File: config.mk
export PLATFORM = ihp-sg13g2
export DESIGN_NAME = bin_to_bcd_seq
export DESIGN_NICKNAME = d
export VERILOG_FILES = /design/src/rtl/bin_to_bcd_seq.sv
export SDC_FILE = /design/constraint.sdc
export NUM_CORES = 1
export LEC_CHECK = 0
export BUFFER_PORTS_ARGS = -buffer_cell sg13g2_buf_2
export CORE_ASPECT_RATIO = 0.75
export CORE_UTILIZATION = 30
export CTS_BUF_LIST = sg13g2_buf_8
export DETAILED_ROUTE_END_ITERATION = 8
export GPL_TIMING_DRIVEN = 1
export HOLD_SLACK_MARGIN = 0.1
export SLEW_MARGIN = 20
export SYNTH_ARGS = -nofsm -noshare
export SYNTH_HDL_FRONTEND = slang
export SYNTH_SLANG_ARGS = --single-unit
File: constraint.sdc
create_clock -name i_clk -period 1.4 [get_ports i_clk]
set_input_delay 0.28 -clock i_clk [delete_from_list [all_inputs] [get_ports i_clk]]
set_output_delay 0.28 -clock i_clk [all_outputs]
set_load 0.05 [all_outputs]
File: src/rtl/bin_to_bcd_seq.sv
// ---------------------------------------------------------------------------
// bin_to_bcd_seq
//   Sequential shift-and-add-3 (double dabble) binary-to-BCD converter for the
//   ALU result display path. A request loads the magnitude of i_data into a
//   binary shift register. One bit is then moved into the BCD accumulator per
//   cycle. After NB_DATA shifts the digits, the sign and a leading-zero digit
//   mask are registered together on the outputs. The outputs hold steady
//   between conversions, so the displays never show a partial value.
//
// Parameters
//   NB_DATA    width of the binary input and number of shift cycles
//   NB_DIGITS  BCD digits produced (10**NB_DIGITS must exceed 2**NB_DATA)
//
// Ports
//   i_clk       system clock, rising edge
//   i_rst_n     asynchronous reset, active low
//   i_start     conversion request, honoured only while idle
//   i_signed    treat i_data as two's complement (sampled with i_start)
//   i_data      binary value (sampled with i_start)
//   o_busy      conversion in progress
//   o_done      one-cycle pulse when a new result appears on the outputs
//   o_bcd       BCD digits, digit k at [4k+3:4k], digit 0 = units
//   o_neg       result is negative
//   o_digit_en  digit k lit when it or any higher digit is nonzero; bit 0 always lit
// ---------------------------------------------------------------------------
module bin_to_bcd_seq #(
  parameter int NB_DATA   = 8,
  parameter int NB_DIGITS = 4
) (
  input  logic                   i_clk,
  input  logic                   i_rst_n,
  input  logic                   i_start,
  input  logic                   i_signed,
  input  logic [NB_DATA-1:0]     i_data,
  output logic                   o_busy,
  output logic                   o_done,
  output logic [4*NB_DIGITS-1:0] o_bcd,
  output logic                   o_neg,
  output logic [NB_DIGITS-1:0]   o_digit_en
);

  localparam int NB_BCD = 4 * NB_DIGITS;
  localparam int NB_CNT = (NB_DATA > 1) ? $clog2(NB_DATA) : 1;
  localparam logic [NB_CNT-1:0] LAST_CNT = NB_CNT'(NB_DATA - 1);

  typedef enum logic {
    ST_IDLE  = 1'b0,
    ST_SHIFT = 1'b1
  } state_t;

  state_t state, state_next;

  logic [NB_DATA-1:0]   bin_reg, bin_next;
  logic [NB_BCD-1:0]    bcd_reg, bcd_next;
  logic [NB_CNT-1:0]    cnt_reg, cnt_next;
  logic                 sign_reg, sign_next;

  logic                 busy_next, done_next, neg_next;
  logic [NB_BCD-1:0]    obcd_next;
  logic [NB_DIGITS-1:0] en_next;

  logic                 start_sign;
  logic [NB_DATA-1:0]   start_mag;
  logic [NB_BCD-1:0]    bcd_adj, bcd_shift;
  logic [NB_DIGITS-1:0] shift_mask;
  logic                 any_nz;
  logic                 last_shift;

  // The two's complement negation is taken modulo 2**NB_DATA. Because the
  // result is read as unsigned, the most negative input maps to 2**(NB_DATA-1).
  always_comb begin
    start_sign = i_signed & i_data[NB_DATA-1];
    start_mag  = start_sign ? (~i_data + NB_DATA'(1)) : i_data;
  end

  // Add-3 correction: every nibble of 5 or more is bumped before the shift,
  // so the doubling carries correctly into the next decimal digit.
  always_comb begin
    bcd_adj = bcd_reg;
    for (int k = 0; k < NB_DIGITS; k++) begin
      if (bcd_reg[4*k +: 4] >= 4'd5) begin
        bcd_adj[4*k +: 4] = bcd_reg[4*k +: 4] + 4'd3;
      end
    end
    bcd_shift  = {bcd_adj[NB_BCD-2:0], bin_reg[NB_DATA-1]};
    last_shift = (cnt_reg == LAST_CNT);
  end

  // Leading-zero blanking: scanning from the top digit down, a digit stays
  // lit once any nonzero digit has been seen. The units digit is always lit,
  // so a zero result still shows a single "0".
  always_comb begin
    any_nz     = 1'b0;
    shift_mask = '0;
    for (int k = NB_DIGITS - 1; k >= 0; k--) begin
      any_nz        = any_nz | (bcd_shift[4*k +: 4] != 4'd0);
      shift_mask[k] = any_nz;
    end
    shift_mask[0] = 1'b1;
  end

  // State register.
  always_ff @(posedge i_clk or negedge i_rst_n) begin
    if (!i_rst_n) begin
      state <= ST_IDLE;
    end else begin
      state <= state_next;
    end
  end

  // Next-state logic. While shifting, a request is ignored.
  always_comb begin
    state_next = state;
    case (state)
      ST_IDLE:  if (i_start)    state_next = ST_SHIFT;
      ST_SHIFT: if (last_shift) state_next = ST_IDLE;
      default:  state_next = ST_IDLE;
    endcase
  end

  // Next values for the datapath and the registered outputs. The visible
  // result registers change only on the final shift, and hold otherwise.
  always_comb begin
    bin_next  = bin_reg;
    bcd_next  = bcd_reg;
    cnt_next  = cnt_reg;
    sign_next = sign_reg;
    busy_next = (state_next == ST_SHIFT);
    done_next = 1'b0;
    obcd_next = o_bcd;
    neg_next  = o_neg;
    en_next   = o_digit_en;
    case (state)
      ST_IDLE: begin
        if (i_start) begin
          bin_next  = start_mag;
          bcd_next  = '0;
          cnt_next  = '0;
          sign_next = start_sign;
        end
      end
      ST_SHIFT: begin
        bin_next = bin_reg << 1;
        bcd_next = bcd_shift;
        cnt_next = cnt_reg + NB_CNT'(1);
        if (last_shift) begin
          done_next = 1'b1;
          obcd_next = bcd_shift;
          neg_next  = sign_reg;
          en_next   = shift_mask;
        end
      end
      default: ;
    endcase
  end

  // Datapath and output registers. A reset aborts any conversion in progress.
  always_ff @(posedge i_clk or negedge i_rst_n) begin
    if (!i_rst_n) begin
      bin_reg    <= '0;
      bcd_reg    <= '0;
      cnt_reg    <= '0;
      sign_reg   <= 1'b0;
      o_busy     <= 1'b0;
      o_done     <= 1'b0;
      o_bcd      <= '0;
      o_neg      <= 1'b0;
      o_digit_en <= NB_DIGITS'(1);
    end else begin
      bin_reg    <= bin_next;
      bcd_reg    <= bcd_next;
      cnt_reg    <= cnt_next;
      sign_reg   <= sign_next;
      o_busy     <= busy_next;
      o_done     <= done_next;
      o_bcd      <= obcd_next;
      o_neg      <= neg_next;
      o_digit_en <= en_next;
    end
  end

endmodule
==> out/results.md, run 1 <==
- **Boundary Pins** 35
- **most crowded layer after global routing** Metal2
- **P_leak** 642 nW
- **final std cell area, no fill** 5240 um2
- **HPWL Detailed** 6030 um
- **GRT Metal4 Usage** 0
- **first-pass GRT wire length** 12,800 um
- **setup violators final** 0
- **Routed WL per cell** 23.7 um
- **Seq cells post-synth** 50
- **Clk pwr share** 0.144
- **synthesis warning total** 1
- **worst-path cell chain** buf_1 -> buf_1 -> buf_2
- **most frequently used cell type in the post-synthesis netlist** dfrbpq_1
- **Max Fanout on Critical Path** 8
- **depth of the CTS H-tree** 3
- **power density over the cells** 1120 nW/um2
- **area of the mapped netlist** 4630 um2
- **switching share of total power** 0.318
- **Yosys top cell by area** dfrbpq_1
- **Most common cell on crit path** buf_1
- **drt first-iter violations** 54
- **CTS Root Buffer Type** buf_8
- **number of instances in the synthesized netlist** 273
- **fin crit share** 0.871
- **setup slack of the worst register-to-register path** 340 ps
- **number of placed instances with taps included** 321
- **total grt overflow** 0
- **setup fix buffers added after clock tree synthesis** 0
- **sequential share of power** 0.519
- **Critical Path Source Type** flip-flop
- **largest clock skew in the final design** 1.56 ps
- **number of well-tap cells placed** 0
- **RSZ-0062 raised after global routing** no
- **final hold viol count** 0
- **Final WS setup** 181 ps
- **Placeable Area** 15,100 um2
- **initial core utilization** 0.306
- **clock latency reported for the late side of the worst-skew pair** 170 ps
- **leading cell types by count after synthesis** dfrbpq_1 (50), nand2_1 (40), o21ai_1 (29), a21oi_1 (19)
- **max-fanout violation count** 0
- **Metal3 track demand over resource in global routing** 0.0770
- **vias in the first global route** 2,101
- **top cell type's share of synthesized area** 0.529
- **Post-Place Setup Slack** 280 ps
- **R2R depth** 5
- **share of total power in combinational logic** 0.337
- **WP data required** 1120 ps
- **maximum number of pins on one net before global-route repair** 9
- **final non-filler cell total** 336
- **Setup TNS** 0 ps
- **status** completed
- **number of fill cells in the layout** 988
- **pin slew with the least headroom to its limit** 343 ps
- **source of the critical timing path** o_busy
- **GR Layer Usage Metal2** 0.101
- **Crit. End Element** primary output
- **total nets after synthesis** 285
- **maximum vdd ir drop** 11.8 mV
- **Area Growth Syn to Fin** 13.3%
- **maximum cell stage delay along the critical path** 210 ps
- **pins over their slew limit** 0
- **Residual DRC** 0
- **placed cell area** 5000 um2
- **maxcap violations** 0
- **worst hold path stage count** 2
- **TritonCTS clock tree** built
- **Setup crit end** o_busy
- **Clock Sinks** 50
- **sequential element share of the synthesized area** 0.529
- **smallest hold slack** 285 ps
- **Max-slew headroom** 0.863
- **hold bufs inserted after CTS** 0
- **die extent in x** 178 um
- **internal power contribution** 3.99 mW
- **Power Total** 5.85 mW
- **Critical Path AT** 940 ps
- **number of inserted diodes** 0
- **Util after Layout** 0.346
- **predominant post-synthesis flop cell** dfrbpq_1
- **number of antenna violations at the first check in global routing** 0
- **Total Wirelength** 7950 um
- **Die Outline Area** 25,400 um2
- **cell row count** 28
- **CTS Buffer Depth** 2
- **antenna-violating nets left** 0
- **clock slew seen by the registers of the worst setup and hold paths** 30 ps
- **total vias in the final route** 1,993
- **proportion of layout cells with a drive suffix above 1** 0.146
- **worst min-delay path category** reg -> reg
- **critical path class** reg -> out
- **Crit-path slowest cell** buf_1
- **post-DR vias/cell** 5.93
- **number of instances resized during post-cts repair** 0
- **destination of the worst register-to-register timing path** o_bcd[15]
- **quantity of I/O buffers inserted on ports** 33
- **minimum period implied by the final worst setup slack** 1220 ps
- **final weighted congestion in routability-driven placement** 0.478
- **1st-pass router iterations** 4
- **reg-to-reg critical path startpoint** cnt_reg[0]
- **number of buffers created by CTS** 9
- **largest cells by area after synthesis** dfrbpq_1 (53%), mux2_1 (7.1%), nand2_1 (6.3%)
- **highest clock rate** 0.821 GHz
- **die height** 143 um
- **mean cell area of the mapped netlist** 17.0 um2
- **Overall Global Routing Usage** 0.0440
- **Nets** 344
- **net switching power of the design** 1.86 mW
- **Synth cell types** 27
cell usage in the layout, fill, tap and decap left out, types with 11 or more instances in the layout:
master    synthesis  layout
inv_1            14      20
o21ai_1          29      29
nand3_1          16      16
nand2b_1         11      11
nand2_1          40      40
buf_1            10      27
mux2_1           18      18
a21oi_1          19      19
buf_2             2      36
dfrbpq_1         50      50
nor2_1           18      18
routing by layer:
metal / wire length [um] / up-vias
Metal5: 0 / -
Metal1: - / 1088
Metal4: 54 / 0
Metal3: 3720 / 13
Metal2: 4170 / 892
worst min-delay path by stage:
stage	startpoint	to	slack, ps
global placement	o_bcd[11]	o_bcd[11]	270
detailed placement	o_digit_en[3]	o_digit_en[3]	280
finish	o_bcd[0]	o_bcd[0]	290
CTS	o_digit_en[3]	o_digit_en[3]	280
global route	o_bcd[11]	o_bcd[11]	300
floorplan	bin_reg[0]	bin_reg[1]	270
layout make-up:
cell class              instances  area, um2  share of cell area
multi-input cells             192       1930               0.369
repair buffers                 63        523              0.0997
clock buffers                   9        212              0.0405
clock inverters                 6       32.7             0.00623
flip-flops and latches         50       2450               0.467
tie cells                       1       7.26             0.00138
inverters                      15       87.1              0.0166
power groups by stage:
stage / combinational (mW) / sequential, mW / clock [mW]
after floorplan: 1.09 / 3.41 / 0
after global placement: 1.96 / 3.06 / 0
after detailed placement: 1.99 / 3.06 / 0
after CTS: 2.00 / 3.05 / 0.859
after global routing: 2.19 / 3.10 / 0.907
final: 1.97 / 3.04 / 0.841
worst max-delay path: cells and delay by family, from the launching register on:
kind | cells | cell delay, ps
flops | 1 | 190
buf+inv | 3 | 580
cell families after synthesis:
family | share of synthesized area
AO/OA/AOI/OAI | 0.124
XOR/XNOR | 0.0314
buffers and inverters | 0.0517
other | 0.00157
flip-flops | 0.529
multiplexers | 0.0706
AND/OR/NAND/NOR | 0.191
Note: power is estimated with default switching activity, not from simulation.
==> run 2, diff against run 1 <==
- ABC_AREA: default -> 1
==> run 2 against run 1 <==
  * Area after synthesis decreased by 8.5%
  * Synthesized cell count fell by 7.7%
  * Cell count shrank 7.4%
  * Clock-buffer cell count unchanged
  * Clock skew up 1.5 ps
  * Die area decreased by 6.7%
  * Clock power fell by 1%
  * Utilization up 1.3 points
  * Setup slack got worse by 25 ps
  * Register-to-register slack worse by 150 ps
  * First-iteration DRC count increased by 1.9%
==> out/results.md, run 2 <==
- **clock slew seen by the registers of the worst setup and hold paths** 30 ps, about the same
- **maximum cell stage delay along the critical path** 230 ps, +20 ps
- **Critical Path AT** 960 ps, +20 ps
- **WP data required** 1120 ps, about the same
- **number of well-tap cells placed** 0, unchanged
- **Residual DRC** 0, unchanged
- **Post-Place Setup Slack** 229 ps, -50.9 ps
- **CTS Buffer Depth** 2, unchanged
- **minimum period implied by the final worst setup slack** 1240 ps, +25.5 ps
- **synthesis warning total** 1, unchanged
- **maxcap violations** 0, unchanged
- **maximum number of pins on one net before global-route repair** 9, unchanged
- **HPWL Detailed** 5880 um, -2.5%
- **Total Wirelength** 7430 um, -6.6%
- **largest clock skew in the final design** 3.03 ps, +1.47 ps
- **max-fanout violation count** 0, unchanged
- **placed cell area** 4580 um2, -8.3%
- **drt first-iter violations** 55, +1.9%
- **mean cell area of the mapped netlist** 16.8 um2, -0.92%
- **smallest hold slack** 288 ps, +2.63 ps
- **first-pass GRT wire length** 11,600 um, -9.4%
- **CTS Root Buffer Type** buf_8
- **number of placed instances with taps included** 296, -7.8%
- **die extent in x** 172 um, -3.5%
- **Routed WL per cell** 23.9 um, +0.96%
- **final weighted congestion in routability-driven placement** 0.457, -4.3%
- **pins over their slew limit** 0, unchanged
- **critical path class** reg -> out
- **final hold viol count** 0, unchanged
- **commonest non-fill, non-tap cells in the layout** dfrbpq_1 (50), nand2_1 (43), o21ai_1 (36), buf_2 (34), inv_1 (33)
- **Max-slew headroom** 0.906, +0.0429
- **number of buffers and inverters on the critical path** 3, unchanged
- **Synth cell types** 22, -19%
- **top cell type's share of synthesized area** 0.579, +0.0495
- **Seq cells post-synth** 50, unchanged
- **quantity of I/O buffers inserted on ports** 33, unchanged
- **RSZ-0062 raised after global routing** no
- **Detail Route Metal4 WL** 93 um, +72%
- **Nets** 319, -7.3%
- **status** completed
- **number of fill cells in the layout** 872, -12%
- **leading cell types by count after synthesis** dfrbpq_1 (50), nand2_1 (43), o21ai_1 (36), inv_1 (27), nor2_1 (25)
- **largest cells by area after synthesis** dfrbpq_1 (58%), o21ai_1 (7.7%), nand2_1 (7.4%)
- **vias in the first global route** 1,870, -11%
- **final non-filler cell total** 311, -7.4%
- **Yosys top cell by area** dfrbpq_1
- **number of inserted diodes** 0, unchanged
- **maximum vdd ir drop** 12.2 mV, +4.1%
- **proportion of layout cells with a drive suffix above 1** 0.151, +0.00529
- **number of instances resized during post-cts repair** 0, unchanged
- **Max Fanout on Critical Path** 8, unchanged
- **power density over the cells** 1210 nW/um2, +8.0%
- **Critical Path Source Type** flip-flop
- **wire length on Metal2** 3990 um, -4.2%
- **Final WS setup** 156 ps, -25.5 ps
- **predominant post-synthesis flop cell** dfrbpq_1
- **fin crit share** 0.889, +0.0182
- **final std cell area, no fill** 4830 um2, -8.0%
- **clock latency reported for the late side of the worst-skew pair** 170 ps, about the same
- **worst min-delay path category** reg -> reg
- **most frequently used cell type in the post-synthesis netlist** dfrbpq_1
- **area of the mapped netlist** 4230 um2, -8.5%
- **total grt overflow** 0, unchanged
- **cell family with the largest share of critical-path delay** buffers and inverters
- **Setup TNS** 0 ps, unchanged
- **1st-pass router iterations** 4, unchanged
- **Die Outline Area** 23,700 um2, -6.7%
- **Util after Layout** 0.359, +0.0126
- **Clock Sinks** 50, unchanged
- **Most common cell on crit path** buf_1
- **hold bufs inserted after CTS** 0, unchanged
- **Overall Global Routing Usage** 0.0431, -0.000877
- **P_leak** 561 nW, -13%
- **Area Growth Syn to Fin** 14.0%
- **number of buffers created by CTS** 9, unchanged
- **total Metal3 wirelength after detailed routing** 3340 um, -10%
- **number of antenna violations at the first check in global routing** 0, unchanged
- **Crit. End Element** primary output
- **post-DR vias/cell** 5.80, -2.2%
- **total nets after synthesis** 264, -7.4%
- **total vias in the final route** 1,804, -9.5%
- **sequential element share of the synthesized area** 0.579, +0.0495
- **antenna-violating nets left** 0, unchanged
- **Boundary Pins** 35, unchanged
- **Power Total** 5.82 mW, -0.57%
- **Crit-path slowest cell** dfrbpq_1
- **TritonCTS clock tree** built
- **Placeable Area** 13,400 um2, -11%
- **most common library cell in the layout ignoring fill and taps** dfrbpq_1
- **number of instances in the synthesized netlist** 252, -7.7%
- **cell row count** 26, -7.1%
- **pin slew with the least headroom to its limit** 236 ps, -107 ps
- **worst-path cell chain** buf_1 -> buf_1 -> buf_2
- **setup fix buffers added after clock tree synthesis** 0, unchanged
- **depth of the CTS H-tree** 3, unchanged
- **initial core utilization** 0.315, +0.00912
- **highest clock rate** 0.804 GHz, -2.0%
- **die height** 138 um, -3.3%
- **setup violators final** 0, unchanged
[run 2: changes by cell type after synthesis, sizes merged, moves of 6 or more]
cell	before	now
o21ai	29	36
inv	15	28
nand3	16	2
nor2	18	25
buf	15	9
mux2	18	6
nor2b	0	8
nand2b	12	2
[run 2: power breakdown]
part / switching [mW] / internal (mW)
registers: 0.257 / 2.81
clock network: 0.345 / 0.486
logic: 1.28 / 0.640
total: 1.89 / 3.93
[run 2: cell families (layout without fill, tap and decap cells)]
group | after synthesis | in the layout | share of synthesized area
simple gates | 86 | 86 | 0.160
compound gates | 60 | 60 | 0.133
flops | 50 | 50 | 0.579
buf+inv | 37 | 96 | 0.0596
xor+xnor | 12 | 12 | 0.0412
mux | 6 | 6 | 0.0257
other cells | 1 | 1 | 0.00171
[run 2: path summary, 6_finish.rpt]
| check | slack (ps) | depth (start not counted) | endpoint | startpoint |
|---|---|---|---|---|
| worst min register to register | 290 | 2 | o_bcd[4] | o_bcd[4] |
| worst max-delay path | 160 | 3 | o_busy | o_busy |
| worst min-delay path | 290 | 2 | o_bcd[4] | o_bcd[4] |
| min in group asynchronous | 300 | 1 | o_bcd[12] | i_rst_n |
| max in group asynchronous | 660 | 3 | cnt_reg[1] | i_rst_n |
| worst max register to register | 190 | 8 | o_digit_en[1] | bcd_reg[0] |
[run 2: tightest hold or removal path, delay by kind of cell (launching register included)]
| family | cells | cell delay (ps) |
|---|---|---|
| AOI/OAI and AO/OA | 1 | 40 |
| DFF | 1 | 180 |
| and+or+nand+nor | 1 | 40 |
[run 2: routing by layer]
| layer | GRT usage | share of wire | vias up |
|---|---|---|---|
| Metal1 | - | - | 970 |
| Metal2 | 0.103 | 0.54 | 815 |
| Metal3 | 0.0719 | 0.45 | 19 |
| Metal4 | 0 | 0.013 | 0 |
| Metal5 | 0 | 0 | - |
[run 2: final cells by class]
cell class                      count  area (um2)  area share
Clock buffer                        9         212      0.0440
Inverter                           28         154      0.0320
Tie cell                            1        7.26     0.00150
Multi-Input combinational cell    164        1520       0.316
Timing Repair Buffer               53         446      0.0925
Sequential cell                    50        2450       0.508
Clock inverter                      6        32.7     0.00677
==> run 3, diff against run 2 <==
- CORE_UTILIZATION: 30 -> 58
- PLACE_DENSITY: default -> 0.83
==> run 3 against run 2 <==
  * Wire length shrank 7.9%
  * Critical path depth grew 5
  * Register-to-register slack gained 110 ps
  * Global-route usage grew 2.6 points
  * Cell count is the same
  * First-iteration DRC count grew to 2.5 times the previous value
  * Worst hold slack gained 1.9 ps
  * Setup slack gained 150 ps
  * Die area shrank 39%
  * Highest routed layer unchanged
==> out/results.md, run 3 (same netlist as run 2, synthesis figures left out) <==
- **status** completed
- **number of buffers created by CTS** 9, unchanged
- **antenna-violating nets left** 0, unchanged
- **final weighted congestion in routability-driven placement** 0.455, -0.46%
- **drt first-iter violations** 139, +150%
- **clock slew seen by the registers of the worst setup and hold paths** 30 ps, about the same
- **Placeable Area** 7030 um2, -48%
- **setup fix buffers added after clock tree synthesis** 0, unchanged
- **number of antenna violations at the first check in global routing** 0, unchanged
- **Nets** 319, unchanged
- **vias in the first global route** 1,871, +0.053%
- **largest clock skew in the final design** 3.66 ps, +0.628 ps
- **post-DR vias/cell** 5.79, -0.11%
- **minimum period implied by the final worst setup slack** 1100 ps, -148 ps
- **wire length on Metal2** 3630 um, -9.2%
- **Util after Layout** 0.686, +0.327
- **Residual DRC** 0, unchanged
- **area of combinational cells with multiple inputs** 1520 um2, unchanged
- **total vias in the final route** 1,802, -0.11%
- **Boundary Pins** 35, unchanged
- **GR Layer Usage Metal2** 0.175, +0.0715
- **depth of the CTS H-tree** 3, unchanged
- **maximum vdd ir drop** 12.0 mV, -2.0%
- **most crowded layer after global routing** Metal2
- **footprint of the flip-flops and latches** 2450 um2, unchanged
- **Max-slew headroom** 0.906, about the same
- **GRT Metal4 Usage** 0, unchanged
- **TritonCTS clock tree** built
- **Detail Route Metal4 WL** 108 um, +16%
- **Total Wirelength** 6840 um, -7.9%
- **maximum number of pins on one net before global-route repair** 9, unchanged
- **max-fanout violation count** 0, unchanged
- **first-pass GRT wire length** 11,200 um, -4.1%
- **highest clock rate** 0.912 GHz, +13%
- **WP data required** 1460 ps, +340 ps
- **proportion of layout cells with a drive suffix above 1** 0.151, unchanged
- **Routed WL per cell** 22.0 um, -7.9%
- **worst min-delay path category** reg -> reg
- **initial core utilization** 0.602, +0.287
- **RSZ-0062 raised after global routing** no
- **Power Total** 5.80 mW, -0.28%
- **pins over their slew limit** 0, unchanged
- **Overall Global Routing Usage** 0.0688, +0.0257
- **HPWL Detailed** 5310 um, -9.6%
- **total Metal3 wirelength after detailed routing** 3100 um, -7.0%
- **total grt overflow** 0, unchanged
- **Critical Path AT** 1160 ps, +200 ps
- **Setup TNS** 0 ps, unchanged
- **Die Outline Area** 14,600 um2, -39%
- **die height** 109 um, -21%
- **Max Fanout on Critical Path** 4, -4
- **fin crit share** 0.783, -0.105
- **Area Growth Syn to Fin** 14.0%, unchanged
- **maxcap violations** 0, unchanged
- **number of instances resized during post-cts repair** 0, unchanged
- **number of fill cells in the layout** 331, -62%
- **hold bufs inserted after CTS** 0, unchanged
- **number of inserted diodes** 0, unchanged
- **CTS Root Buffer Type** buf_8
- **final hold viol count** 0, unchanged
- **P_leak** 167 nW, -70%
- **clock latency reported for the late side of the worst-skew pair** 180 ps, about the same
- **commonest non-fill, non-tap cells in the layout** dfrbpq_1 (50), nand2_1 (43), o21ai_1 (36), buf_2 (34), inv_1 (33)
- **1st-pass router iterations** 4, unchanged
- **quantity of I/O buffers inserted on ports** 33, unchanged
- **cell row count** 19, -27%
- **setup violators final** 0, unchanged
- **most common library cell in the layout ignoring fill and taps** dfrbpq_1
- **Metal3 track demand over resource in global routing** 0.108, +0.0360
- **Critical Path Source Type** flip-flop
- **pin slew with the least headroom to its limit** 234 ps, -1.31 ps
- **number of well-tap cells placed** 0, unchanged
- **Crit. End Element** flip-flop
- **critical path class** reg -> reg
- **Clock Sinks** 50, unchanged
- **die extent in x** 134 um, -22%
- **CTS Buffer Depth** 2, unchanged
- **power density over the cells** 1200 nW/um2, -0.28%
==> run 3: cell counts in the layout (fill, tap and decap cells not counted) <==
No cell type changed its count.
==> run 3: through the flow <==
stage / cells / hold WS [ps] / setup WS, ps / cell area (um2)
3_3_place_gp: 296 / 280 / 327 / 4580
3_5_place_dp: 296 / 283 / 313 / 4580
6_report: 311 / 290 / 303 / 4830
5_1_grt: 311 / 283 / 196 / 4830
4_1_cts: 311 / 287 / 317 / 4830
2_1_floorplan: 252 / 268 / 237 / 4230
==> run 3: area by class of cell <==
cell class              instances  area share
repair buffers                 53      0.0925
clock buffers                   9      0.0440
flip-flops and latches         50       0.508
clock inverters                 6     0.00677
tie cells                       1     0.00150
multi-input cells             164       0.316
inverters                      28      0.0320
==> run 3: per-layer routing <==
metal   vias up  part of all wire
Metal1      975                 -
Metal2      804              0.53
Metal4        0             0.016
Metal5        -                 0
Metal3       23              0.45
==> run 3: critical path: stages, from the launching register on <==
cell	delay, ps
dfrbpq_1	200
o21ai_1	140
nand2_1	140
nand2_1	120
nand2_1	70
nor2_1	70
nand2_1	90
nor3_2	100
nor2b_1	40
==> run 3: final timing paths <==
kind                            start            end  slack (ps)  cells after the start
min                          o_bcd[4]       o_bcd[4]         290                      2
min reg2reg                  o_bcd[4]       o_bcd[4]         290                      2
min in group asynchronous     i_rst_n    bcd_reg[10]         330                      1
max                        bcd_reg[4]  o_digit_en[1]         300                      8
max in group asynchronous     i_rst_n       o_bcd[3]         610                      3
max reg2reg                bcd_reg[4]  o_digit_en[1]         300                      8
==> run 3: where the power goes <==
| group | internal [mW] | switching (mW) |
|---|---|---|
| Combinational | 0.641 | 1.28 |
| Clock | 0.486 | 0.350 |
| Sequential | 2.81 | 0.241 |
